### config.mk
export PLATFORM = asap7
export DESIGN_NAME = sd_mem1p_arb
export DESIGN_NICKNAME = d
export VERILOG_FILES = /design/src/rtl/sd_mem1p_arb.sv
export SDC_FILE = /design/constraint.sdc
export NUM_CORES = 1
export LEC_CHECK = 0
export BUFFER_PORTS_ARGS = -buffer_cell BUFx2_ASAP7_75t_R
export CORE_ASPECT_RATIO = 1.25
export CORE_MARGIN = 2.5
export CORE_UTILIZATION = 43
export CORNER = TC
export DETAILED_ROUTE_END_ITERATION = 10
export PLACE_DENSITY = 0.81
export SYNTH_ARGS = -nofsm -noshare
export SYNTH_HDL_FRONTEND = slang
export SYNTH_SLANG_ARGS = --single-unit
### constraint.sdc
# times in ps, capacitances in fF
create_clock -name clk_i -period 305 [get_ports clk_i]
set_clock_uncertainty 10 [all_clocks]
set_input_delay 30.5 -clock clk_i [delete_from_list [all_inputs] [get_ports clk_i]]
set_output_delay 30.5 -clock clk_i [all_outputs]
set_load 2 [all_outputs]
### src/rtl/sd_mem1p_arb.sv
// Two-port round-robin arbiter in front of a single-port synchronous memory.
// Latency: writes take effect at grant; read data is valid in the response slot 2 cycles after grant.
// Backpressure: a full or pending response slot blocks that port's reads; writes from the same port still go through.
module sd_mem1p_arb #(
  parameter int depth   = 256,
  parameter int width   = 8,
  parameter int addr_sz = $clog2(depth)
) (
  input  logic               clk_i,
  input  logic               reset_i,
  // requester 0
  input  logic               c0_srdy_i,
  output logic               c0_drdy_o,
  input  logic               c0_wr_i,
  input  logic [addr_sz-1:0] c0_addr_i,
  input  logic [width-1:0]   c0_data_i,
  // requester 1
  input  logic               c1_srdy_i,
  output logic               c1_drdy_o,
  input  logic               c1_wr_i,
  input  logic [addr_sz-1:0] c1_addr_i,
  input  logic [width-1:0]   c1_data_i,
  // read response 0
  output logic               p0_srdy_o,
  input  logic               p0_drdy_i,
  output logic [width-1:0]   p0_data_o,
  // read response 1
  output logic               p1_srdy_o,
  input  logic               p1_drdy_i,
  output logic [width-1:0]   p1_data_o,
  // single-port memory
  output logic               mem_wr_en_o,
  output logic               mem_rd_en_o,
  output logic [addr_sz-1:0] mem_addr_o,
  output logic [width-1:0]   mem_d_in_o,
  input  logic [width-1:0]   mem_d_out_i
);

  // Round-robin pointer: 0 prefers port 0, 1 prefers port 1.
  logic             ptr_q, ptr_d;
  // A read was granted last cycle; memory data for it arrives this cycle.
  logic             inflt0_q, inflt0_d;
  logic             inflt1_q, inflt1_d;
  // Response slots.
  logic             p0_vld_q, p0_vld_d;
  logic             p1_vld_q, p1_vld_d;
  logic [width-1:0] p0_dat_q, p0_dat_d;
  logic [width-1:0] p1_dat_q, p1_dat_d;

  logic elig0, elig1;
  logic gnt0, gnt1;

  // Eligibility and round-robin grant; slot-free test uses registered state only.
  always_comb begin
    elig0 = c0_srdy_i & (c0_wr_i | (~p0_vld_q & ~inflt0_q));
    elig1 = c1_srdy_i & (c1_wr_i | (~p1_vld_q & ~inflt1_q));
    gnt0  = 1'b0;
    gnt1  = 1'b0;
    if (!reset_i) begin
      if (elig0 && elig1) begin
        if (ptr_q) gnt1 = 1'b1;
        else       gnt0 = 1'b1;
      end else if (elig0) begin
        gnt0 = 1'b1;
      end else if (elig1) begin
        gnt1 = 1'b1;
      end
    end
  end

  // Memory strobes and handshakes follow the single winner.
  always_comb begin
    c0_drdy_o   = gnt0;
    c1_drdy_o   = gnt1;
    mem_wr_en_o = (gnt0 & c0_wr_i) | (gnt1 & c1_wr_i);
    mem_rd_en_o = (gnt0 & ~c0_wr_i) | (gnt1 & ~c1_wr_i);
    mem_addr_o  = gnt1 ? c1_addr_i : c0_addr_i;
    mem_d_in_o  = gnt1 ? c1_data_i : c0_data_i;
    p0_srdy_o   = p0_vld_q;
    p1_srdy_o   = p1_vld_q;
    p0_data_o   = p0_dat_q;
    p1_data_o   = p1_dat_q;
  end

  // Next-state: pointer flips away from the winner, in-flight tracks read grants,
  // slots capture memory data the cycle after the grant and drain on drdy.
  always_comb begin
    ptr_d    = ptr_q;
    if (gnt0)      ptr_d = 1'b1;
    else if (gnt1) ptr_d = 1'b0;

    inflt0_d = gnt0 & ~c0_wr_i;
    inflt1_d = gnt1 & ~c1_wr_i;

    p0_vld_d = p0_vld_q;
    p0_dat_d = p0_dat_q;
    if (inflt0_q) begin
      p0_vld_d = 1'b1;
      p0_dat_d = mem_d_out_i;
    end else if (p0_vld_q && p0_drdy_i) begin
      p0_vld_d = 1'b0;
    end

    p1_vld_d = p1_vld_q;
    p1_dat_d = p1_dat_q;
    if (inflt1_q) begin
      p1_vld_d = 1'b1;
      p1_dat_d = mem_d_out_i;
    end else if (p1_vld_q && p1_drdy_i) begin
      p1_vld_d = 1'b0;
    end
  end

  // State registers; reset drops any pending read and empties both slots.
  always_ff @(posedge clk_i) begin
    if (reset_i) begin
      ptr_q    <= 1'b0;
      inflt0_q <= 1'b0;
      inflt1_q <= 1'b0;
      p0_vld_q <= 1'b0;
      p1_vld_q <= 1'b0;
      p0_dat_q <= '0;
      p1_dat_q <= '0;
    end else begin
      ptr_q    <= ptr_d;
      inflt0_q <= inflt0_d;
      inflt1_q <= inflt1_d;
      p0_vld_q <= p0_vld_d;
      p1_vld_q <= p1_vld_d;
      p0_dat_q <= p0_dat_d;
      p1_dat_q <= p1_dat_d;
    end
  end

endmodule
==> impl_metrics.sql, run 1 <==
INSERT INTO impl_metrics (metric_group, metric, value, unit) VALUES
('global_routing', 'grt_overflow_total', '0', ''),
('synth', 'syn-cell-area', '16.29', 'um2'),
('critical_path', 'timing.critical_path.fanout_max', '5', ''),
('synth', 'ys_warn_count', '1', ''),
('drt', 'wire_per_inst', '2.020', 'um'),
('power', 'peakVddDrop', '6105', 'uV'),
('timing', 'finalHoldViolCount', '0', ''),
('synth', 'synth-compound-area-share', '27.04', '%'),
('timing', 'layout_worst_path_cycle_share', '100.4', '%'),
('critical_path', 'critical_path_class', 'flip-flop to output pin', ''),
('critical_path', 'end_kind', 'output pin', ''),
('synth', 'syn_avg_cell_area', '0.1225', 'um2'),
('synth', 'synthSimpleGateAreaFrac', '23.72', '%'),
('run_status', 'run_status', 'finished, violations left', ''),
('clock_network', 'worst_skew_pair.late_latency', '48', 'ps'),
('synth', 'synthDistinctLibCells', '22', ''),
('synth', 'netlist.area_leader.share', '37.60', '%'),
('drt', 'ant_nets', '0', ''),
('synth', 'synth_top_flop_cell', 'DFFHQNx1_ASAP7_75t_R', ''),
('synth', 'ys_ff_latch', '21', ''),
('synth', 'synth_area_leaders', 'DFFHQNx1_ASAP7_75t_R, OA211x2_ASAP7_75t_R, NAND2x1_ASAP7_75t_R', ''),
('floorplanning', 'floorplan.initialDensity', '46.08', '%'),
('floorplanning', 'floorplan.die.width', '10.50', 'um'),
('placed_design', 'place_inst', '263', ''),
('finish', 'multi_input_area', '8.384', 'um2'),
('placed_design', 'gp_congestion', '0.5271', ''),
('placed_design', 'dp_hpwl', '486.1', 'um'),
('drt', 'detailedRoute.firstPassIterationCount', '3', ''),
('placed_design', 'place_worst_setup_slack', '42.77', 'ps'),
('clock_network', 'clk_root_buffer_cell', 'BUFx2_ASAP7_75t_R', ''),
('critical_path', 'r2r-start', 'p0_srdy_o$_SDFFE_PP0P_', ''),
('timing', 'hold_ws', '10.62', 'ps'),
('finish', 'final-seq-area', '6.124', 'um2'),
('critical_path', 'worst_setup_path_startpoint', 'p1_srdy_o$_SDFFE_PP0P_', ''),
('finish', 'final_cell_area', '27.63', 'um2'),
('synth', 'yosysTopAreaCell', 'DFFHQNx1_ASAP7_75t_R', ''),
('min_path', 'hp-start', 'p1_drdy_i', ''),
('timing', 'final.setup.worst_slack', '-1.167', 'ps'),
('floorplanning', 'design.core.area', '35.34', 'um2'),
('critical_path', 'worst-endpoint-arrival', '266', 'ps'),
('finish', 'antenna_cells_inserted', '0', ''),
('drt', 'wl_m3', '228', 'um'),
('global_routing', 'number_of_global_route_vias_before_repair', '1656', ''),
('synth', 'commonest_cells_post_synth', 'INVx1_ASAP7_75t_R, DFFHQNx1_ASAP7_75t_R, NAND2x1_ASAP7_75t_R, AND3x1_ASAP7_75t_R, OA211x2_ASAP7_75t_R', ''),
('clock_network', 'cts.clk_slew.worst_paths', '39', 'ps'),
('critical_path', 'worstSetupStartpointType', 'flip-flop', ''),
('power', 'p_leak', '27.06', 'nW'),
('floorplanning', 'die-area', '124.8', 'um2'),
('timing', 'post-route-min-period', '306.2', 'ps'),
('timing', 'timing_worst_slew_pin_value', '56.54', 'ps'),
('critical_path', 'cp.required', '265', 'ps'),
('timing', 'report.final.setup_viol', '3', ''),
('floorplanning', 'die_y', '11.88', 'um'),
('drt', 'm2_length', '170', 'um'),
('power', 'pwr_density_cell', '8471', 'nW/um2'),
('synth', 'synth_xor_area_share', '0', '%'),
('finish', 'area_growth_syn_to_layout', '69.65', '%'),
('min_path', 'hold_path.class', 'primary input to flip-flop', ''),
('synth', 'synth_most_common_cell', 'INVx1_ASAP7_75t_R', ''),
('global_routing', 'grt_start_max_net_pins', '18', ''),
('global_routing', 'grt_first_pass_wirelength', '833', 'um'),
('drt', 'wl_m4', '161', 'um'),
('synth', 'synth_comb_area_leader', 'compound AO/OA/AOI/OAI gates', ''),
('drt', 'wl', '598', 'um'),
('run_status', 'failed_checks', 'setup timing', ''),
('drt', 'num_vias', '1657', ''),
('timing', 'timing.final.max_slew_violations', '0', ''),
('floorplanning', 'io_pins', '86', ''),
('drt', 'first_iter_violations', '24', ''),
('timing', 'setup_tns', '-2.120', 'ps'),
('placed_design', 'io_buffer_count', '85', '');
final timing paths:
check,end,depth (start not counted),slack (ps)
setup / recovery,mem_wr_en_o,6,-1
hold / removal,p1_srdy_o$_SDFFE_PP0P_,4,11
hold reg to reg,ptr_q$_SDFFE_PP0P_,2,70
setup reg to reg,inflt1_q$_SDFF_PP0_,6,88
state kept, by name (all words and copies together) (netlist names):
register   cells
inflt0_q       1
inflt1_q       1
p0_data_o      8
p0_srdy_o      1
p1_data_o      8
p1_srdy_o      1
ptr_q          1
worst max-delay path: stages (launching register included):
cell and delay, ps:
DFFHQNx1_ASAP7_75t_R 64, AO21x2_ASAP7_75t_R 32, AND3x4_ASAP7_75t_R 28, NAND2x2_ASAP7_75t_R 25, INVx3_ASAP7_75t_R 10, AO32x2_ASAP7_75t_R 37
BUFx6f_ASAP7_75t_R 19
power breakdown:
group / internal (mW) / total, mW / switching, mW
Clock: 0.0426 / 0.0685 / 0.0259
Combinational: 0.0440 / 0.0760 / 0.0319
Sequential: 0.0864 / 0.0896 / 0.00318
cell type report:
class,count,area share [%]
clock buffer,4,2.375
inverter,23,3.747
multi-input combinational,81,30.34
sequential,21,22.16
tap,48,5.066
timing repair buffer,119,36.31
cells in the final DEF, fill, tap and decap left out:
master and n:
INVx3_ASAP7_75t_R 1, OAI22x1_ASAP7_75t_R 1, AO21x1_ASAP7_75t_R 8, DFFHQNx1_ASAP7_75t_R 21, NAND2x1_ASAP7_75t_R 17, OA21x2_ASAP7_75t_R 2, AO32x2_ASAP7_75t_R 1, BUFx2_ASAP7_75t_R 89
BUFx24_ASAP7_75t_R 1, AND3x1_ASAP7_75t_R 16, AND3x4_ASAP7_75t_R 1, AO21x2_ASAP7_75t_R 10, OR2x2_ASAP7_75t_R 1, BUFx6f_ASAP7_75t_R 14, AO31x2_ASAP7_75t_R 1, OA211x2_ASAP7_75t_R 16
NAND2x2_ASAP7_75t_R 1, NAND3x2_ASAP7_75t_R 1, BUFx3_ASAP7_75t_R 17, INVx1_ASAP7_75t_R 22, NOR2x1_ASAP7_75t_R 4, AOI21x1_ASAP7_75t_R 1, BUFx4f_ASAP7_75t_R 2
kinds of logic (layout without fill, tap and decap cells):
| family | after synthesis | in the layout |
|---|---|---|
| DFF | 21 | 21 |
| buffers and inverters | 31 | 146 |
| and+or+nand+nor | 41 | 41 |
| AOI/OAI and AO/OA | 40 | 40 |
metal layers:
metal	vias to the layer above	GRT usage (%)	part of all wire (%)
M7	-	0	0
M5	0	1.812	6.2
M1	674	-	-
M3	130	8.846	38
M4	30	8.747	27
M6	0	0	0
M2	823	7.063	28
timing repair:
item / in CTS / in global routing
setup buffers: 4 / 3
pin swaps: 1 / 21
gates cloned: 0 / 3
gates resized for setup: 4 / 37
endpoints found under the setup margin: 17 / 18
hold buffers: 15 / 4
endpoints found under the hold margin: 15 / 5
Power figures use the tool's default switching activity.
==> run 2: changes to the inputs <==
- SETUP_SLACK_MARGIN: default -> 50.0
==> run 2 against run 1 <==
  * The flow now finishes without violations
  * Die area unchanged
  * Worst hold slack got worse by 8.5 ps
  * Sequential power about the same
  * Power decreased by 8.5%
  * Via count decreased by 2.5%
  * Sequential share of layout area increased by 0.26 points
  * Clock power decreased by 29%
  * Wire length increased by 1.8%
  * Utilization decreased by 0.91 points
  * Register-to-register slack got worse by 13 ps
  * Count of clock-buffer cells in the layout unchanged
  * Highest routed layer unchanged
==> impl_metrics.sql, run 2 (synthesis results as in run 1) <==
INSERT INTO impl_metrics (metric_group, metric, value, unit) VALUES
('run_status', 'run_status', 'complete, no violations', ''),
('timing', 'rsz0062_at_grt', 'yes', ''),
('critical_path', 'critical_path.max_stage_delay', '61', 'ps'),
('power', 'peakVddDrop', '4508', 'uV'),
('finish', 'layout_common_cells', 'BUFx2_ASAP7_75t_R, BUFx3_ASAP7_75t_R, INVx1_ASAP7_75t_R', ''),
('clock_network', 'clock_sinks', '21', ''),
('finish', 'layout_commonest_cell', 'BUFx2_ASAP7_75t_R', ''),
('drt', 'first_iter_violations', '15', ''),
('critical_path', 'worstSetupStartpointType', 'flip-flop', ''),
('finish', 'n_fill_cell', '170', ''),
('flow_run', 'maxCapViolCount', '0', ''),
('floorplanning', 'io_pins', '86', ''),
('timing', 'post-route-min-period', '299.9', 'ps'),
('timing', 'finalHoldViolCount', '0', ''),
('clock_network', 'tritoncts.num_buffers', '3', ''),
('power', 'power.net_switching', '0.05965', 'mW'),
('clock_network', 'cts.clk_slew.worst_paths', '35', 'ps'),
('finish', 'post_route_cells_drive_above_1_share', '63.41', '%'),
('placed_design', 'gp_congestion', '0.5687', ''),
('finish', 'area_growth_syn_to_layout', '67.68', '%'),
('clock_network', 'clock_tree_from_tritoncts', 'done', ''),
('power', 'total_power', '0.2141', 'mW'),
('global_routing', 'grt_overflow_total', '0', ''),
('critical_path', 'highest_delay_cell_along_the_critical_path', 'DFFHQNx1_ASAP7_75t_R', ''),
('drt', 'ant_nets', '0', ''),
('timing', 'hold_ws', '2.116', 'ps'),
('placed_design', 'place_area', '23.56', 'um2'),
('clock_network', 'cts-root-to-sink-buffers', '2', ''),
('timing', 'report.final.setup_viol', '0', ''),
('global_routing', 'gr-usage-all-layers', '5.863', '%'),
('floorplanning', 'rows', '24', ''),
('drt', 'wl', '609', 'um'),
('finish', 'final_cell_area', '27.31', 'um2'),
('timing', 'layout_worst_path_cycle_share', '98.32', '%'),
('placed_design', 'dp_hpwl', '487.7', 'um'),
('floorplanning', 'die-area', '124.8', 'um2'),
('placed_design', 'io_buffer_count', '85', ''),
('drt', 'wire_per_inst', '2.071', 'um'),
('drt', 'num_vias', '1616', ''),
('clock_network', 'cts_htree_levels', '1', ''),
('critical_path', 'combined_buffer_and_inverter_count_along_the_critical_path', '2', ''),
('critical_path', 'critical_path_class', 'flip-flop to output pin', ''),
('power', 'swShare', '27.86', '%'),
('finish', 'antenna_cells_inserted', '0', ''),
('timing', 'timing_worst_slew_pin_value', '53.68', 'ps'),
('finish', 'finalCoreUtilization', '77.27', '%'),
('critical_path', 'count_of_cells_along_the_worst_register_to_register_path', '7', ''),
('global_routing', 'grt_start_max_net_pins', '18', ''),
('min_path', 'hold_depth', '3', ''),
('critical_path', 'top_cell_family_by_delay_on_the_critical_path', 'flip-flops', ''),
('min_path', 'hold_path.class', 'primary input to flip-flop', ''),
('global_routing', 'grt_first_pass_wirelength', '911', 'um'),
('global_routing', 'number_of_global_route_vias_before_repair', '1716', ''),
('floorplanning', 'floorplan.initialDensity', '46.08', '%'),
('power', 'power.clock.fraction', '22.6', '%'),
('power', 'seqPwrFrac', '41.8', '%'),
('finish', 'finalNetCount', '295', ''),
('critical_path', 'path_cells', 'AO21x2 -> NAND3x2 -> BUFx4f -> AND3x1 -> AO21x1 -> BUFx3', ''),
('floorplanning', 'design.core.area', '35.34', 'um2'),
('drt', 'remaining_drc_errors', '0', ''),
('clock_network', 'clk_root_buffer_cell', 'BUFx2_ASAP7_75t_R', ''),
('power', 'p_leak', '26.84', 'nW'),
('critical_path', 'timing.critical_path.fanout_max', '8', ''),
('critical_path', 'cp_num_cells', '6', ''),
('critical_path', 'cp.required', '265', 'ps'),
('critical_path', 'worst-endpoint-arrival', '259', 'ps'),
('power', 'pwr_density_cell', '7840', 'nW/um2'),
('timing', 'maxClockFrequency', '3335', 'MHz'),
('floorplanning', 'floorplan.die.width', '10.50', 'um'),
('critical_path', 'end_kind', 'output pin', ''),
('clock_network', 'worst_skew_pair.late_latency', '47', 'ps'),
('drt', 'vias_per_cell', '5.497', ''),
('floorplanning', 'die_y', '11.88', 'um'),
('drt', 'detailedRoute.firstPassIterationCount', '2', ''),
('timing', 'timing.final.max_slew_violations', '0', ''),
('power', 'power_frac_comb', '35.5', '%'),
('power', 'cell_internal_pwr', '0.1544', 'mW'),
('timing', 'relSlewSlack', '83.23', '%');
-- run 2: changes by cell type in the layout (fill, tap and decap cells not counted) --
cell | before | now
BUFx4f_ASAP7_75t_R | 2 | 1
BUFx24_ASAP7_75t_R | 1 | 0
BUFx10_ASAP7_75t_R | 0 | 1
BUFx2_ASAP7_75t_R | 89 | 81
BUFx3_ASAP7_75t_R | 17 | 24
-- run 2: cell type report --
cell class / count / area, um2 / area share (%)
Inverter: 23 / 1.035 / 3.791
Timing Repair Buffer: 117 / 9.944 / 36.41
Multi-Input combinational cell: 81 / 8.384 / 30.70
Tap cell: 48 / 1.400 / 5.125
Sequential cell: 21 / 6.124 / 22.42
Clock buffer: 4 / 0.4228 / 1.548
-- run 2: power by group through the flow --
stage	registers (mW)	logic (mW)	clock network [mW]
global route	0.0898	0.0795	0.0520
global placement	0.0932	0.0589	0
detailed placement	0.0934	0.0599	0
CTS	0.0896	0.0747	0.0489
finish	0.0896	0.0761	0.0485
floorplan	0.0930	0.0347	0
-- run 2: path summary, 6_finish.rpt --
kind	start	to	slack [ps]
min reg2reg	ptr_q$_SDFFE_PP0P_	ptr_q$_SDFFE_PP0P_	52
max reg2reg	p1_srdy_o$_SDFFE_PP0P_	inflt0_q$_SDFF_PP0_	76
max	p0_srdy_o$_SDFFE_PP0P_	mem_addr_o[2]	5
min	c0_wr_i	inflt0_q$_SDFF_PP0_	2
-- run 2: what timing repair did --
item | in CTS | in global routing
endpoints found under the setup margin | 20 | 20
endpoints found under the hold margin | 13 | 6
cloned | 2 | 0
pin swaps | 22 | 11
setup buffers | 10 | 2
gates resized for setup | 38 | 1
hold buffers | 10 | 3
-- run 2: worst min-delay path: cells and delay by family --
kind	cells	cell delay (ps)
buf+inv	2	38
simple gates	1	9
-- run 2: through the flow --
| step | setup TNS (ps) | setup WS, ps | std cells |
|---|---|---|---|
| 6_report | 0 | 5.124 | 294 |
| 5_1_grt | -33.41 | -4.377 | 294 |
| 4_1_cts | 0 | 3.544 | 289 |
| 3_5_place_dp | 0 | 22.81 | 263 |
| 3_3_place_gp | 0 | 30.43 | 263 |
| 2_1_floorplan | 0 | 50.31 | 133 |
-- run 2: per-layer routing --
| metal | global-route usage (%) | wire length [um] | vias up |
|---|---|---|---|
| M1 | - | - | 670 |
| M2 | 7.962 | 171 | 799 |
| M3 | 9.385 | 224 | 120 |
| M4 | 10.57 | 187 | 27 |
| M5 | 1.779 | 26 | 0 |
| M6 | 0 | 0 | 0 |
| M7 | 0 | 0 | - |
==> run 3: changes to the inputs <==
- HOLD_SLACK_MARGIN: default -> 12.0
==> run 3 against run 2 <==
  * Wire length up 1.3%
  * Critical path type unchanged
  * Register-to-register slack worse by 2 ps
  * Worst hold slack better by 15 ps
  * Power up 0.86%
  * Sequential share of layout area down 0.46 points
  * Cell count up 2.4%
  * Non-clock buffer count up 7
==> impl_metrics.sql, run 3 (synthesis results as in run 1) <==
INSERT INTO impl_metrics (metric_group, metric, value, unit) VALUES
('global_routing', 'grt_overflow_total', '0', ''),
('power', 'p_leak', '27.55', 'nW'),
('critical_path', 'combined_buffer_and_inverter_count_along_the_critical_path', '2', ''),
('placed_design', 'place_worst_setup_slack', '22.81', 'ps'),
('placed_design', 'dp_hpwl', '487.7', 'um'),
('clock_network', 'cts.clk_slew.worst_paths', '36', 'ps'),
('finish', 'antenna_cells_inserted', '0', ''),
('critical_path', 'end_kind', 'output pin', ''),
('clock_network', 'cts_htree_levels', '1', ''),
('timing', 'maxClockFrequency', '3328', 'MHz'),
('power', 'peakVddDrop', '4547', 'uV'),
('floorplanning', 'die_y', '11.88', 'um'),
('timing', 'layout_worst_path_cycle_share', '98.51', '%'),
('drt', 'wl_m4', '177', 'um'),
('floorplanning', 'floorplan.die.width', '10.50', 'um'),
('global_routing', 'gr-usage-all-layers', '6.063', '%'),
('clock_network', 'clk_root_buffer_cell', 'BUFx2_ASAP7_75t_R', ''),
('floorplanning', 'io_pins', '86', ''),
('timing', 'relSlewSlack', '82.79', '%'),
('clock_network', 'tritoncts.num_buffers', '3', ''),
('floorplanning', 'die-area', '124.8', 'um2'),
('critical_path', 'worstSetupStartpointType', 'flip-flop', ''),
('finish', 'multi_input_area', '8.384', 'um2'),
('drt', 'wl_m3', '235', 'um'),
('run_status', 'run_status', 'complete, no violations', ''),
('critical_path', 'highest_delay_cell_along_the_critical_path', 'DFFHQNx1_ASAP7_75t_R', ''),
('finish', 'post_route_cells_drive_above_1_share', '64.82', '%'),
('timing', 'post-route-min-period', '300.5', 'ps'),
('critical_path', 'timing.critical_path.fanout_max', '5', ''),
('floorplanning', 'floorplan.initialDensity', '46.08', '%'),
('timing', 'timing.final.max_slew_violations', '0', ''),
('drt', 'm2_length', '183', 'um'),
('placed_design', 'place_area', '23.56', 'um2'),
('timing', 'report.final.setup_viol', '0', ''),
('global_routing', 'number_of_global_route_vias_before_repair', '1812', ''),
('clock_network', 'worst_skew_pair.late_latency', '47', 'ps'),
('drt', 'first_iter_violations', '42', ''),
('critical_path', 'critical_path_class', 'flip-flop to output pin', ''),
('finish', 'layout_common_cells', 'BUFx2_ASAP7_75t_R, BUFx3_ASAP7_75t_R, INVx1_ASAP7_75t_R, DFFHQNx1_ASAP7_75t_R, NAND2x1_ASAP7_75t_R', ''),
('drt', 'detailedRoute.firstPassIterationCount', '4', ''),
('drt', 'vias_per_cell', '5.508', ''),
('flow_run', 'maxCapViolCount', '0', ''),
('clock_network', 'clock_sinks', '21', ''),
('finish', 'final-seq-area', '6.124', 'um2'),
('placed_design', 'io_buffer_count', '85', ''),
('min_path', 'hold_path.class', 'primary input to flip-flop', ''),
('drt', 'num_vias', '1658', ''),
('global_routing', 'grt_first_pass_wirelength', '939', 'um'),
('timing', 'rsz0062_at_grt', 'yes', ''),
('power', 'pwr_density_cell', '7746', 'nW/um2'),
('drt', 'wire_per_inst', '2.050', 'um'),
('timing', 'setup_tns', '0', 'ps'),
('timing', 'timing_worst_slew_pin_value', '55.07', 'ps'),
('critical_path', 'critical_path.max_stage_delay', '60', 'ps'),
('floorplanning', 'design.core.area', '35.34', 'um2'),
('drt', 'remaining_drc_errors', '0', ''),
('finish', 'final_cell_area', '27.88', 'um2'),
('timing', 'final.setup.worst_slack', '4.543', 'ps'),
('finish', 'area_growth_syn_to_layout', '71.17', '%'),
('finish', 'layout_commonest_cell', 'BUFx2_ASAP7_75t_R', ''),
('clock_network', 'clock_tree_from_tritoncts', 'done', ''),
('drt', 'ant_nets', '0', ''),
('critical_path', 'top_cell_family_by_delay_on_the_critical_path', 'compound AO/OA/AOI/OAI gates', ''),
('finish', 'n_fill_cell', '161', ''),
('global_routing', 'grt_start_max_net_pins', '18', ''),
('clock_network', 'cts-root-to-sink-buffers', '2', ''),
('drt', 'wl', '617', 'um'),
('critical_path', 'cp.required', '265', 'ps'),
('floorplanning', 'rows', '24', ''),
('timing', 'finalHoldViolCount', '0', ''),
('critical_path', 'path_cells', 'AO21x2 -> AND3x4 -> NAND2x2 -> INVx3 -> AO32x2 -> BUFx6f', ''),
('critical_path', 'worst-endpoint-arrival', '260', 'ps'),
('finish', 'finalNetCount', '302', ''),
('placed_design', 'gp_congestion', '0.5687', '');
## run 3: changes by cell type in the layout (fill, tap and decap cells not counted)
cell                delta
BUFx3_ASAP7_75t_R      -2
BUFx2_ASAP7_75t_R      +8
INVx1_ASAP7_75t_R      -1
INVx2_ASAP7_75t_R      +1
BUFx6f_ASAP7_75t_R     +1
## run 3: path summary, 6_finish.rpt
kind | slack, ps | endpoint | start | cells past startpoint
hold / removal | 17 | p0_data_o[0]$_SDFFE_PP0P_ | mem_d_out_i[0] | 3
hold reg to reg | 71 | ptr_q$_SDFFE_PP0P_ | ptr_q$_SDFFE_PP0P_ | 2
setup reg to reg | 74 | inflt0_q$_SDFF_PP0_ | p1_srdy_o$_SDFFE_PP0P_ | 7
setup / recovery | 5 | mem_wr_en_o | inflt1_q$_SDFF_PP0_ | 6
## run 3: repair_timing
item / 4_1_cts / 5_1_grt
pin swaps: 22 / 9
hold buffers: 20 / 0
endpoints found under the hold margin: 21 / 0
endpoints found under the setup margin: 20 / 20
gates resized for setup: 38 / 2
setup buffers: 10 / 2
gates cloned: 2 / 0
## run 3: layout make-up
type	instances	area share [%]
clock buffers	4	1.517
inverters	23	3.766
multi-input cells	81	30.07
flip-flops and latches	21	21.97
well taps	48	5.021
repair buffers	124	37.66
## run 3: worst reg2reg max path, delay by kind of cell, from the launching register on
family	cells	stage delay, ps
flops	1	59
simple gates	2	39
buf+inv	3	58
compound gates	2	54
## run 3: through the flow
step / hold slack, ps / std cells / util, % / power (mW)
finish: 17.02 / 301 / 78.88 / 0.2159
global route: 13.18 / 301 / 78.88 / 0.2231
CTS: 16.31 / 299 / 78.18 / 0.2153
detailed placement: 42.36 / 263 / 66.67 / 0.1533
global placement: 41.65 / 263 / 66.67 / 0.1522
floorplan: 17.67 / 133 / - / 0.1277
## run 3: power breakdown
part | total, mW | internal [mW] | switching, mW
clock | 0.0485 | 0.0239 | 0.0246
sequential | 0.0896 | 0.0864 | 0.00315
combinational | 0.0779 | 0.0454 | 0.0324
## run 3: routing by layer
layer	up-vias	global-route usage [%]	share of wire, %
M1	684	-	-
M2	831	8.491	30
M7	-	0	0
M3	114	10.34	38
M4	29	10.06	29
M5	0	1.581	3.2
M6	0	0	0
